**config.mk**
```make
export PLATFORM = ihp-sg13g2
export DESIGN_NAME = osd_overlay_mixer
export DESIGN_NICKNAME = d
export VERILOG_FILES = /design/src/rtl/osd_overlay_mixer.sv
export SDC_FILE = /design/constraint.sdc
export NUM_CORES = 1
export LEC_CHECK = 0
export BUFFER_PORTS_ARGS = -buffer_cell sg13g2_buf_2
export CORE_AREA = 18 18 156 261
export CTS_BUF_LIST = sg13g2_buf_8
export CTS_CLUSTER_DIAMETER = 50
export DETAILED_ROUTE_END_ITERATION = 8
export DIE_AREA = 0 0 174 279
export PLACE_DENSITY_LB_ADDON = 0.12
export SYNTH_ARGS = -nofsm -noshare
export SYNTH_HDL_FRONTEND = slang
export SYNTH_SLANG_ARGS = --single-unit
export TNS_END_PERCENT = 20
```
**constraint.sdc**
```tcl
create_clock -name vclk -period 5.6 [get_ports vclk]
set_clock_uncertainty 0.1 [all_clocks]
set_input_delay 0.56 -clock vclk [delete_from_list [all_inputs] [get_ports vclk]]
set_output_delay 0.56 -clock vclk [all_outputs]
set_load 0.1 [all_outputs]
```
**src/rtl/osd_overlay_mixer.sv**
```systemverilog
// OSD overlay mixer: generates xpos/ypos for the OSD generator, delays video to match
// its latency and overlays the palette colour. Optional 50/50 blend: OSD_ALPHA_BLEND_EN.
module osd_overlay_mixer #(
   parameter int OSD_LATENCY    = 7,
   parameter int VS_ACTIVE_HIGH = 0,
   parameter int DATA_W         = 8
) (
   input  logic              vclk,
   input  logic              rst_i,
   input  logic [DATA_W-1:0] r_i,
   input  logic [DATA_W-1:0] g_i,
   input  logic [DATA_W-1:0] b_i,
   input  logic              hsync_i,
   input  logic              vsync_i,
   input  logic              de_i,
   output logic [11:0]       xpos,
   output logic [10:0]       ypos,
   input  logic              osd_enable,
   input  logic [2:0]        osd_color,
   output logic [DATA_W-1:0] r_o,
   output logic [DATA_W-1:0] g_o,
   output logic [DATA_W-1:0] b_o,
   output logic              hsync_o,
   output logic              vsync_o,
   output logic              de_o
);
   localparam int NSTG  = OSD_LATENCY + 1;
   localparam int DLY_W = 3 * DATA_W + 3;

   logic        vs_act;
   logic        vs_act_q;
   logic        de_q;
   logic [11:0] xpos_q, xpos_d;
   logic [10:0] ypos_q, ypos_d;

   assign vs_act = (VS_ACTIVE_HIGH != 0) ? vsync_i : ~vsync_i;

   always_comb begin
      xpos_d = 12'd0;
      if (de_i && de_q && (xpos_q != 12'hFFF))
         xpos_d = xpos_q + 12'd1;
      else if (de_i && de_q)
         xpos_d = xpos_q;
   end

   // A leading vsync edge beats the end-of-line increment in the same cycle.
   always_comb begin
      ypos_d = ypos_q;
      if (vs_act && !vs_act_q)
         ypos_d = 11'd0;
      else if (!de_i && de_q && (ypos_q != 11'h7FF))
         ypos_d = ypos_q + 11'd1;
   end

   always_ff @(posedge vclk or posedge rst_i) begin
      if (rst_i) begin
         vs_act_q <= 1'b0;
         de_q     <= 1'b0;
         xpos_q   <= 12'd0;
         ypos_q   <= 11'd0;
      end else begin
         vs_act_q <= vs_act;
         de_q     <= de_i;
         xpos_q   <= xpos_d;
         ypos_q   <= ypos_d;
      end
   end

   assign xpos = xpos_q;
   assign ypos = ypos_q;

   logic [DLY_W-1:0] dly_q [NSTG];

   always_ff @(posedge vclk or posedge rst_i) begin
      if (rst_i) begin
         for (int i = 0; i < NSTG; i++)
            dly_q[i] <= '0;
      end else begin
         dly_q[0] <= {r_i, g_i, b_i, hsync_i, vsync_i, de_i};
         for (int i = 1; i < NSTG; i++)
            dly_q[i] <= dly_q[i-1];
      end
   end

   logic [DATA_W-1:0] dd_r, dd_g, dd_b;
   logic              dd_hs, dd_vs, dd_de;

   assign {dd_r, dd_g, dd_b, dd_hs, dd_vs, dd_de} = dly_q[NSTG-1];

   logic [DATA_W-1:0] ov_r, ov_g, ov_b;
   logic [DATA_W-1:0] r_d, g_d, b_d;

   assign ov_r = {DATA_W{osd_color[2]}};
   assign ov_g = {DATA_W{osd_color[1]}};
   assign ov_b = {DATA_W{osd_color[0]}};

   always_comb begin
      r_d = '0;
      g_d = '0;
      b_d = '0;
      if (dd_de && !osd_enable) begin
         r_d = dd_r;
         g_d = dd_g;
         b_d = dd_b;
      end else if (dd_de) begin
`ifdef OSD_ALPHA_BLEND_EN
         // Blue background is translucent; halves cannot overflow DATA_W.
         if (osd_color == 3'h1) begin
            r_d = {1'b0, dd_r[DATA_W-1:1]} + {1'b0, ov_r[DATA_W-1:1]};
            g_d = {1'b0, dd_g[DATA_W-1:1]} + {1'b0, ov_g[DATA_W-1:1]};
            b_d = {1'b0, dd_b[DATA_W-1:1]} + {1'b0, ov_b[DATA_W-1:1]};
         end else begin
            r_d = ov_r;
            g_d = ov_g;
            b_d = ov_b;
         end
`else
         r_d = ov_r;
         g_d = ov_g;
         b_d = ov_b;
`endif
      end
   end

   always_ff @(posedge vclk or posedge rst_i) begin
      if (rst_i) begin
         r_o     <= '0;
         g_o     <= '0;
         b_o     <= '0;
         hsync_o <= 1'b0;
         vsync_o <= 1'b0;
         de_o    <= 1'b0;
      end else begin
         r_o     <= r_d;
         g_o     <= g_d;
         b_o     <= b_d;
         hsync_o <= dd_hs;
         vsync_o <= dd_vs;
         de_o    <= dd_de;
      end
   end

endmodule

```
==> results.txt, run 1 <==
----------------------------------------------------
[Setup path]
  Most Frequent Cell on Critical Path ... buf_1
  Crit path largest cell delay ... around 240 ps
  Worst setup EP type ... async pin
  Maximum fanout count along the critical path ... 8
  Arr. time, crit path ... 2000 ps
  Cell at the slowest stage of the critical path ... buf_1
  Data required time of the critical path ... about 5600 ps
  CP top delay family ... buffers and inverters
  Critical path, cell by cell ... buf_2 > inv_1 > buf_1 > buf_1 > buf_1 > buf_1 > buf_1 > buf_1
  Crit Path Category ... primary input to async pin
  Critical path launch point type ... primary input
  Count of buffering cells on the critical path with inverters included ... 8

[Floorplan]
  Chip Width ... ~170 µm
  Die Area ... 48500 µm²
  Top-level port count ... 83
  Vertical die dimension ... 279 µm
  Floorplan row count ... 64
  Tap cells ... 0
  Initial Utilization ... 43.7%
  Core area ... 33300 µm²

[CTS]
  Number of levels in the clock H-tree ... 3
  Number of buffers inserted during clock tree synthesis ... 43
  Post-CTS setup buffer count ... 0
  Hold-fix buffer count after cts ... 0
  TritonCTS clock tree ... done
  Number of gates given a new drive strength after cts ... 0
  TritonCTS sink count ... 267
  Worst skew pair latency ... 270 ps
  Clock-pin slew of the registers on the worst-case setup and hold paths ... 30 ps
  Maximum number of buffers from clock root to sink ... 3
  Clock root buffer ... buf_8

[Layout]
  Commonest cells after routing, fill and taps aside ... 267 x dfrbpq_1, 82 x buf_2, 52 x buf_1
  Fill cell total of the finished layout ... approximately 1700
  Share of cells above drive strength 1 ... between 20% and 30%
  Antenna cell count ... 0
  Leading cell type in the layout, fill and taps excluded ... dfrbpq_1
  Relative area change from synthesis to final layout ... 15.3%
  Final #Nets ... 635
  Post-layout instance count excluding filler cells ... 609

[Synth]
  Per-instance average area after synthesis ... about 34 µm²
  Simple-gate share of the synthesized area ... under 10%
  Post-synth net total ... around 470
  Number of unique standard cell types used by synthesis ... 26
  Complex-gate fraction of the synthesized area ... 3.36%
  Post-synthesis cell area ... 14600 µm²
  Main combinational cell family by area after synthesis ... simple AND/OR/NAND/NOR gates
  Number of synthesis warnings ... 1
  Sequential cell area fraction in the yosys report ... between 80% and 90%
  XOR/XNOR Fraction of Synth Area ... 0.199%
  Number of synthesized register bits ... about 270
  Count of mapped cells out of synthesis ... 432
  Multiplexer fraction of the synthesized cell area ... 0%

[Detailed routing]
  Sum of Metal3 wire segment lengths after detailed routing ... 5510 µm
  DRT iter0 DRCs ... roughly 120
  Number of iterations in the first detailed-routing pass ... 4
  Number of antenna-violating nets in the routed design ... 0
  Wirelength, routed ... 14300 µm
  Max layer used ... Metal4
  Via total after detailed routing ... 3459
  Routed len/inst ... ~24 µm
  Metal4 WL ... 115 µm
  Per-cell via count in the routed design ... 5.68
  Residual DRC count ... 0
  Length of routed wiring on Metal2 ... 8700 µm

[Hold path]
  Min-delay worst type ... flip-flop to flip-flop

[Power and ir drop]
  Static leakage power ... about 1200 nW
  IR drop worst, VDD ... 2450 µV
  Sw frac ... 13.8%
  PD cells ... 228 nW/µm²
  Relative contribution of the clock network to total power ... 28.4%
  Internal power of the cells ... between 0.003 and 0.004 W
  Sequential Power Share ... 68.6%
  Power spent charging and discharging nets ... 0.000530 W
  Combinational share of power ... ~3%

[Timing]
  Number of max-slew violations in the final report ... 0
  Setup repair after global routing missed its margin ... no
  Final setup TNS ... 0 ps
  Maximum clock rate ... ~500 MHz
  Max-fanout violation count ... 0
  Worst-Margin Slew ... ~290 ps
  Clock period minus worst slack ... 2000 ps
  Remaining max-slew budget at the tightest pin ... 88.5%
  Fin crit share ... around 36%
  # setup viols final ... 0
  Final number of hold-violating endpoints ... 0

[Global routing]
  Via count of the first global-routing pass ... 3822
  Residual overflow from global routing ... 0
  Pin count of the biggest net entering global routing ... 9
  GR Util All Layers ... 4.21%
  Initial antenna violation count ... 0
  First-pass GRT wire length ... 24300 µm

[Run status]
  Result of the run ... completed

[Job]
  Number of max-cap violations ... 0

[Place]
  Weighted congestion reported at the end of routability-driven placement ... 0.509
  Port Buf Inserts ... 82
  Number of placed instances, taps included ... roughly 560
  Post-DP HPWL ... 9810 µm

----------------------------------------------------
-- synthesized netlist by cell type, drive strengths merged --
library cell / number / share of area (%)
dfrbpq: 267 / 90
a21oi: 42 / 2.6
nand2b: 25 / 1.6
nor3: 13 / 0.81
nand2: 12 / 0.60
nor2: 12 / 0.60
inv: 11 / 0.41
buf: 9 / 0.57
nand3: 7 / 0.44
o21ai: 6 / 0.37
and2: 4 / 0.25
and4: 4 / 0.41
nor2b: 4 / 0.25
and3: 3 / 0.26
a21o: 2 / 0.17
a221oi: 2 / 0.20
nand4: 2 / 0.15
or2: 2 / 0.12
nand3b: 1 / 0.087
nor4: 1 / 0.075
or4: 1 / 0.10
xnor2: 1 / 0.10
xor2: 1 / 0.10
-- layer usage --
| layer | GRT usage, % | vias to the layer above |
|---|---|---|
| Metal1 | - | 2018 |
| Metal2 | 11.8 | 1419 |
| Metal3 | 5.82 | 22 |
| Metal4 | 0 | 0 |
| Metal5 | 0 | - |
-- through the flow --
stage / util [%] / hold slack (ps) / instance area, µm² / setup slack, ps / power [W]
CTS: 50.4 / 85.7 / 16800 / 3540 / 0.00386
floorplan: - / 83.6 / 14600 / 223 / 0.00277
global route: 50.4 / 85.4 / 16800 / 3420 / 0.00394
global placement: 46.8 / 83.7 / 15600 / 3360 / 0.00276
finish: 50.4 / 88.0 / 16800 / 3600 / 0.00383
detailed placement: 46.8 / 84.2 / 15600 / 3260 / 0.00277
-- worst reg2reg max path, stage by stage (launching register included) --
cell and delay (ps):
dfrbpq_1 230, and4_2 230, and4_1 200, buf_1 170, nand3_1 110, a221oi_1 160
-- final timing paths --
check / startpoint / endpoint / slack [ps] / cells past startpoint
setup / recovery: rst_i / dly_q[153]$_DFF_PP0_ / 3600 / 8
max in group vclk: xpos[9]$_DFFE_PP0P_ / xpos[9] / 4170 / 1
min in group asynchronous: rst_i / dd_g[2]$_DFF_PP0_ / 480 / 2
setup reg to reg: xpos[0]$_DFFE_PP0P_ / xpos[10]$_DFFE_PP0P_ / 4260 / 5
hold reg to reg: dly_q[37]$_DFF_PP0_ / dd_b[7]$_DFF_PP0_ / 90 / 0
hold / removal: dly_q[37]$_DFF_PP0_ / dd_b[7]$_DFF_PP0_ / 90 / 0
-- cell families after synthesis --
| family | after synthesis |
|---|---|
| AOI/OAI and AO/OA | 52 |
| xor gates and xnor gates | 2 |
| buffers and inverters | 20 |
| DFF | 267 |
| and+or+nand+nor | 91 |
-- final cells by class --
class	count	area [µm²]	share of cell area, %
sequential	267	13100	77.9
multi-input combinational	145	1350	8.03
clock buffer	50	1180	7.02
timing repair buffer	134	1120	6.67
inverter	11	59.9	0.356
clock inverter	2	10.9	0.0648
-- registers in the layout (all words and copies together), names as in the netlist --
register  count
dd_hs         1
dly_q       189
dd_vs         1
g_o           8
r_o           8
b_o           8
dd_b          8
de_o          1
xpos         12
dd_de         1
hsync_o       1
ypos         11
vsync_o       1
vs_act_q      1
dd_r          8
dd_g          8
-- power by group through the flow --
stage               Combinational (W)  Sequential (W)  Clock (W)
floorplan                   0.0000317         0.00274          0
global placement             0.000114         0.00265          0
detailed placement           0.000115         0.00265          0
CTS                          0.000116         0.00263    0.00112
global route                 0.000122         0.00263    0.00119
finish                       0.000113         0.00263    0.00109
No activity file was read; power rests on OpenSTA's default activity.
==> inputs of run 2 (changes only) <==
clock period = 1.7 ns   (was 5.6 ns; I/O delays follow)
==> run 2 against run 1 <==
Worst setup slack got worse by 3400 ps. Non-clock buffer count rose by 32. Final cell count rose by 4.9%. Critical endpoint is now ypos[7]$_DFFE_PP0P_. Largest power group unchanged. Highest routed layer unchanged.
==> results.txt, run 2 (synthesis gave the netlist of run 1 again) <==
----------------------------------------------------
[Timing]
  # setup viols final ... 0
  Setup repair after global routing missed its margin ... no
  Max-fanout violation count ... 0
  Final setup TNS ... 0 ps
  Number of max-slew violations in the final report ... 0
  Clock period minus worst slack ... 1460 ps
  Remaining max-slew budget at the tightest pin ... 87.0%
  Worst-Margin Slew ... 325 ps
  Maximum clock rate ... 686 MHz
  Fin crit share ... approximately 86%
  Final number of hold-violating endpoints ... 0

[Power and ir drop]
  Static leakage power ... 1130 nW
  IR drop worst, VDD ... a little over 6000 µV
  PD cells ... 728 nW/µm²

[CTS]
  Worst skew pair latency ... 270 ps
  Clock root buffer ... buf_8
  Number of levels in the clock H-tree ... 3
  Clock-pin slew of the registers on the worst-case setup and hold paths ... roughly 30 ps
  Maximum number of buffers from clock root to sink ... 3
  Hold-fix buffer count after cts ... 27
  Number of gates given a new drive strength after cts ... 0
  TritonCTS sink count ... between 200 and 300
  Number of buffers inserted during clock tree synthesis ... 43
  Post-CTS setup buffer count ... 0
  TritonCTS clock tree ... done

[Global routing]
  GR Util All Layers ... 3.84%
  Residual overflow from global routing ... 0
  First-pass GRT wire length ... 22100 µm
  Pin count of the biggest net entering global routing ... 9
  Initial antenna violation count ... 0
  Via count of the first global-routing pass ... between 3000 and 4000

[Setup path]
  Crit Path Category ... primary input to flip-flop
  Worst setup EP type ... flip-flop
  Critical path launch point type ... primary input
  Crit path largest cell delay ... 360 ps
  Arr. time, crit path ... 1480 ps
  Critical path, cell by cell ... dlygate4sd3_1 > buf_2 > nand3b_1 > nor3_1 > nand2_1 > a221oi_1
  Cell at the slowest stage of the critical path ... dlygate4sd3_1
  Data required time of the critical path ... approximately 1700 ps
  Maximum fanout count along the critical path ... 7

[Place]
  Cell Area, Placed ... around 16000 µm²
  Post-DP HPWL ... 9100 µm
  Weighted congestion reported at the end of routability-driven placement ... 0.499
  Port Buf Inserts ... 82

[Job]
  Number of max-cap violations ... 0

[Detailed routing]
  Via total after detailed routing ... roughly 3300
  Routed len/inst ... 21.1 µm
  Per-cell via count in the routed design ... about 5.2
  Number of antenna-violating nets in the routed design ... 0
  Number of iterations in the first detailed-routing pass ... 4
  DRT iter0 DRCs ... 111
  Wirelength, routed ... about 13000 µm
  Residual DRC count ... 0

[Floorplan]
  Initial Utilization ... 43.7%
  Core area ... 33300 µm²
  Die Area ... 48500 µm²
  Vertical die dimension ... between 200 and 300 µm
  Top-level port count ... 83
  Chip Width ... 174 µm
  Tap cells ... 0
  Floorplan row count ... 64

[Hold path]
  Min-delay worst type ... primary input to async pin

[Run status]
  Result of the run ... completed

[Layout]
  Relative area change from synthesis to final layout ... 18.6%
  Commonest cells after routing, fill and taps aside ... 267 x dfrbpq_1, 85 x buf_2, 53 x buf_1
  Leading cell type in the layout, fill and taps excluded ... dfrbpq_1
  Finished layout cell area ... between 15000 and 20000 µm²
  Largest register by flop count ... dly_q
  Antenna cell count ... 0
  Share of cells above drive strength 1 ... 21.6%
  Flip-flop count of the largest register, all copies and words added ... 189
  Final #Nets ... 667

----------------------------------------------------
[run 2: changes by cell type in the layout (fill, tap and decap cells not counted), sizes merged]
cell         change
dlygate4sd3     +27
buf              +4
inv              -1
[run 2: area by class of cell]
class / instances / area (µm²)
Multi-Input combinational cell: 145 / 1350
Inverter: 11 / 65.3
Sequential cell: 267 / 13100
Clock buffer: 49 / 1160
Timing Repair Buffer: 166 / 1620
Clock inverter: 1 / 10.9
Fill cell: 1709 / 16000
[run 2: report_power, final]
| part | total [W] | internal [W] | switching [W] |
|---|---|---|---|
| clock | 0.00351 | 0.00212 | 0.00138 |
| combinational | 0.000414 | 0.000121 | 0.000293 |
| sequential | 0.00866 | 0.00862 | 0.0000348 |
[run 2: layer usage]
layer,GRT usage (%),vias to the layer above,wire length (µm)
Metal5,0,-,0
Metal4,0,0,53
Metal3,5.21,18,5150
Metal2,10.9,1222,8300
Metal1,-,2083,-
[run 2: final timing paths]
| kind | slack (ps) | cells after the start | start | end |
|---|---|---|---|---|
| setup / recovery | 240 | 6 | de_i | ypos[7]$_DFFE_PP0P_ |
| hold / removal | 40 | 2 | rst_i | dd_b[0]$_DFF_PP0_ |
| setup reg to reg | 330 | 5 | xpos[0]$_DFFE_PP0P_ | xpos[10]$_DFFE_PP0P_ |
| hold reg to reg | 90 | 0 | dly_q[83]$_DFF_PP0_ | dly_q[56]$_DFF_PP0_ |
| max in group asynchronous | 890 | 5 | rst_i | dly_q[184]$_DFF_PP0_ |
| min in group vclk | 50 | 3 | osd_enable | g_o[4]$_DFF_PP0_ |
[run 2: worst max-delay path, delay by kind of cell]
kind	cells	cell delay (ps)
AND/OR/NAND/NOR	3	720
buffers and inverters	2	450
AO/OA/AOI/OAI	1	140
[run 2: stage by stage]
stage	setup slack, ps	power [W]	instances	hold slack (ps)	utilization, %
after global routing	182	0.0129	639	18.8	51.9
after CTS	273	0.0127	639	28.6	51.9
after floorplan	51.6	0.00900	432	83.6	-
after detailed placement	346	0.00911	562	84.2	47.0
final	243	0.0126	639	39.3	51.9
after global placement	437	0.00910	562	83.6	47.0
==> inputs of run 3 (changes only) <==
REMOVE_ABC_BUFFERS = 1   (was not set)
==> run 3 against run 2 <==
Global-route usage rose by 0.37 points. Non-clock buffer count grew 2. Combinational power increased by 2%. Critical path depth unchanged. Utilization up 0.15 points. Final cell count up 0.63%. Flip-flop and latch count unchanged. Sequential share of layout area is 0.21 points lower. Final area increased by 0.28%. Worst setup slack worse by 40 ps. Clock-buffer cell count unchanged. Die area unchanged.
==> results.txt, run 3 (synthesis gave the netlist of run 1 again) <==
----------------------------------------------------
[Run status]
  Result of the run ... completed

[Hold path]
  Min-delay worst type ... primary input to flip-flop

[Floorplan]
  Chip Width ... 174 µm
  Initial Utilization ... 43.7%
  Top-level port count ... 83
  Tap cells ... 0
  Core area ... approximately 33000 µm²
  Vertical die dimension ... roughly 280 µm
  Die Area ... roughly 49000 µm²
  Floorplan row count ... between 60 and 70

[Global routing]
  Pin count of the biggest net entering global routing ... 10
  Initial antenna violation count ... 0
  Via count of the first global-routing pass ... 3724
  First-pass GRT wire length ... between 20000 and 25000 µm
  GR Util All Layers ... 4.20%
  Residual overflow from global routing ... 0

[Setup path]
  Critical path destination ... ypos[7]$_DFFE_PP0P_
  Worst setup EP type ... flip-flop
  Flop2flop setup slack ... 350 ps
  Arr. time, crit path ... roughly 1500 ps
  Crit Path Category ... primary input to flip-flop
  Launch instance of the worst register-to-register path ... dly_q[189]$_DFF_PP0_
  Crit path largest cell delay ... approximately 360 ps
  Critical path, cell by cell ... dlygate4sd3_1 > buf_2 > nand3b_1 > nor3_1 > nand2_1 > a221oi_1
  Maximum fanout count along the critical path ... 7
  Crit. Startpoint ... de_i
  R2R depth ... 4
  Cell at the slowest stage of the critical path ... dlygate4sd3_1
  Data required time of the critical path ... 1720 ps
  Critical path launch point type ... primary input
  Critical register-to-register path endpoint ... ypos[7]$_DFFE_PP0P_

[Timing]
  Final Worst Setup Slack ... 203 ps
  Maximum clock rate ... 668 MHz
  Final number of hold-violating endpoints ... 0
  Fin crit share ... 88.1%
  # setup viols final ... 0
  Remaining max-slew budget at the tightest pin ... 87.2%
  Setup repair after global routing missed its margin ... no
  Clock period minus worst slack ... around 1500 ps
  Worst-Margin Slew ... 321 ps
  Max-fanout violation count ... 0
  Number of max-slew violations in the final report ... 0

[Power and ir drop]
  Static leakage power ... 1130 nW
  IR drop worst, VDD ... 5010 µV
  PD cells ... between 700 and 800 nW/µm²
  Internal power of the cells ... 0.0109 W
  Sequential Power Share ... 68.7%
  Relative contribution of the clock network to total power ... between 20% and 30%
  Combinational share of power ... ~3.4%
  Power spent charging and discharging nets ... between 0.0015 and 0.002 W
  Sw frac ... 13.7%

[CTS]
  Maximum number of buffers from clock root to sink ... 3
  Number of buffers inserted during clock tree synthesis ... 43
  Number of levels in the clock H-tree ... 3
  TritonCTS clock tree ... done
  Worst skew pair latency ... 270 ps
  Clock-pin slew of the registers on the worst-case setup and hold paths ... ~30 ps
  Clock root buffer ... buf_8
  Number of gates given a new drive strength after cts ... 0
  TritonCTS sink count ... 267
  Post-CTS setup buffer count ... 0

[Place]
  Weighted congestion reported at the end of routability-driven placement ... around 0.51
  Cell Area, Placed ... 15700 µm²
  Post-DP HPWL ... between 10000 and 15000 µm
  Worst slack after detailed placement ... 312 ps
  Port Buf Inserts ... 82

[Detailed routing]
  Routed len/inst ... 23.0 µm
  Number of iterations in the first detailed-routing pass ... 5
  Via total after detailed routing ... 3564
  Wirelength, routed ... approximately 15000 µm
  DRT iter0 DRCs ... 130
  Residual DRC count ... 0
  Per-cell via count in the routed design ... 5.54
  Number of antenna-violating nets in the routed design ... 0

[Layout]
  Fill cell total of the finished layout ... 1684
  Relative area change from synthesis to final layout ... 18.9%
  Leading cell type in the layout, fill and taps excluded ... dfrbpq_1
  Share of cells above drive strength 1 ... 22.4%
  FF/Latch Area ... about 13000 µm²
  Antenna cell count ... 0
  Commonest cells after routing, fill and taps aside ... 267 x dfrbpq_1, 89 x buf_2, 51 x buf_8
  Largest register by flop count ... dly_q
  Flip-flop count of the largest register, all copies and words added ... 189
  Multi-input gate area in the final layout ... 1350 µm²
  Finished layout cell area ... 17300 µm²
  Final #Nets ... 669

[Job]
  Number of max-cap violations ... 0

----------------------------------------------------
-- run 3: changes by cell type in the layout (fill, tap and decap cells not counted), sizes merged --
cell | previous run | this run
buf | 188 | 190
inv | 12 | 14
-- run 3: power by group through the flow --
stage | logic [W] | registers [W] | clock network, W
finish | 0.000424 | 0.00866 | 0.00352
global route | 0.000457 | 0.00867 | 0.00383
CTS | 0.000431 | 0.00866 | 0.00363
detailed placement | 0.000393 | 0.00873 | 0
global placement | 0.000385 | 0.00872 | 0
floorplan | 0.0000992 | 0.00902 | 0
-- run 3: critical path: cells and delay by family --
family | cells | cell delay [ps]
simple gates | 3 | 740
buf+inv | 2 | 450
compound gates | 1 | 150
-- run 3: worst min-delay path by stage --
stage,startpoint,to,slack [ps],depth (start not counted)
CTS,osd_enable,g_o[7]$_DFF_PP0_,60,3
global route,osd_color[1],g_o[5]$_DFF_PP0_,70,3
detailed placement,dly_q[40]$_DFF_PP0_,dd_g[2]$_DFF_PP0_,80,0
finish,osd_enable,g_o[7]$_DFF_PP0_,90,3
global placement,dly_q[66]$_DFF_PP0_,dly_q[39]$_DFF_PP0_,80,0
floorplan,dly_q[30]$_DFF_PP0_,dd_b[0]$_DFF_PP0_,80,0
-- run 3: what timing repair did --
action                                 4_1_cts  5_1_grt
endpoints found under the hold margin       28        0
hold buffers                                27        0
setup endpoints to repair                    0        0
-- run 3: layout make-up --
class,instances,share of cell area [%]
inverter,11,0.345
clock inverter,3,0.115
timing repair buffer,168,9.61
multi-input combinational,145,7.79
sequential,267,75.5
clock buffer,49,6.67
-- run 3: per-layer routing --
metal	part of all wire, %	vias up	wire length, µm	global-route usage [%]
Metal5	0.0068	-	1	0
Metal4	1.3	2	198	0.0469
Metal3	38	58	5660	5.68
Metal2	60	1411	8950	11.9
Metal1	-	2093	-	-
-- run 3: through the flow --
step	util [%]	cells	power, W	hold WS (ps)	TNS (ps)
global route	52.0	643	0.0130	73.8	0
CTS	52.0	642	0.0127	61.0	0
global placement	47.1	563	0.00911	83.6	0
floorplan	-	423	0.00912	83.6	-877510
finish	52.0	643	0.0126	85.2	0
detailed placement	47.1	563	0.00912	84.2	0
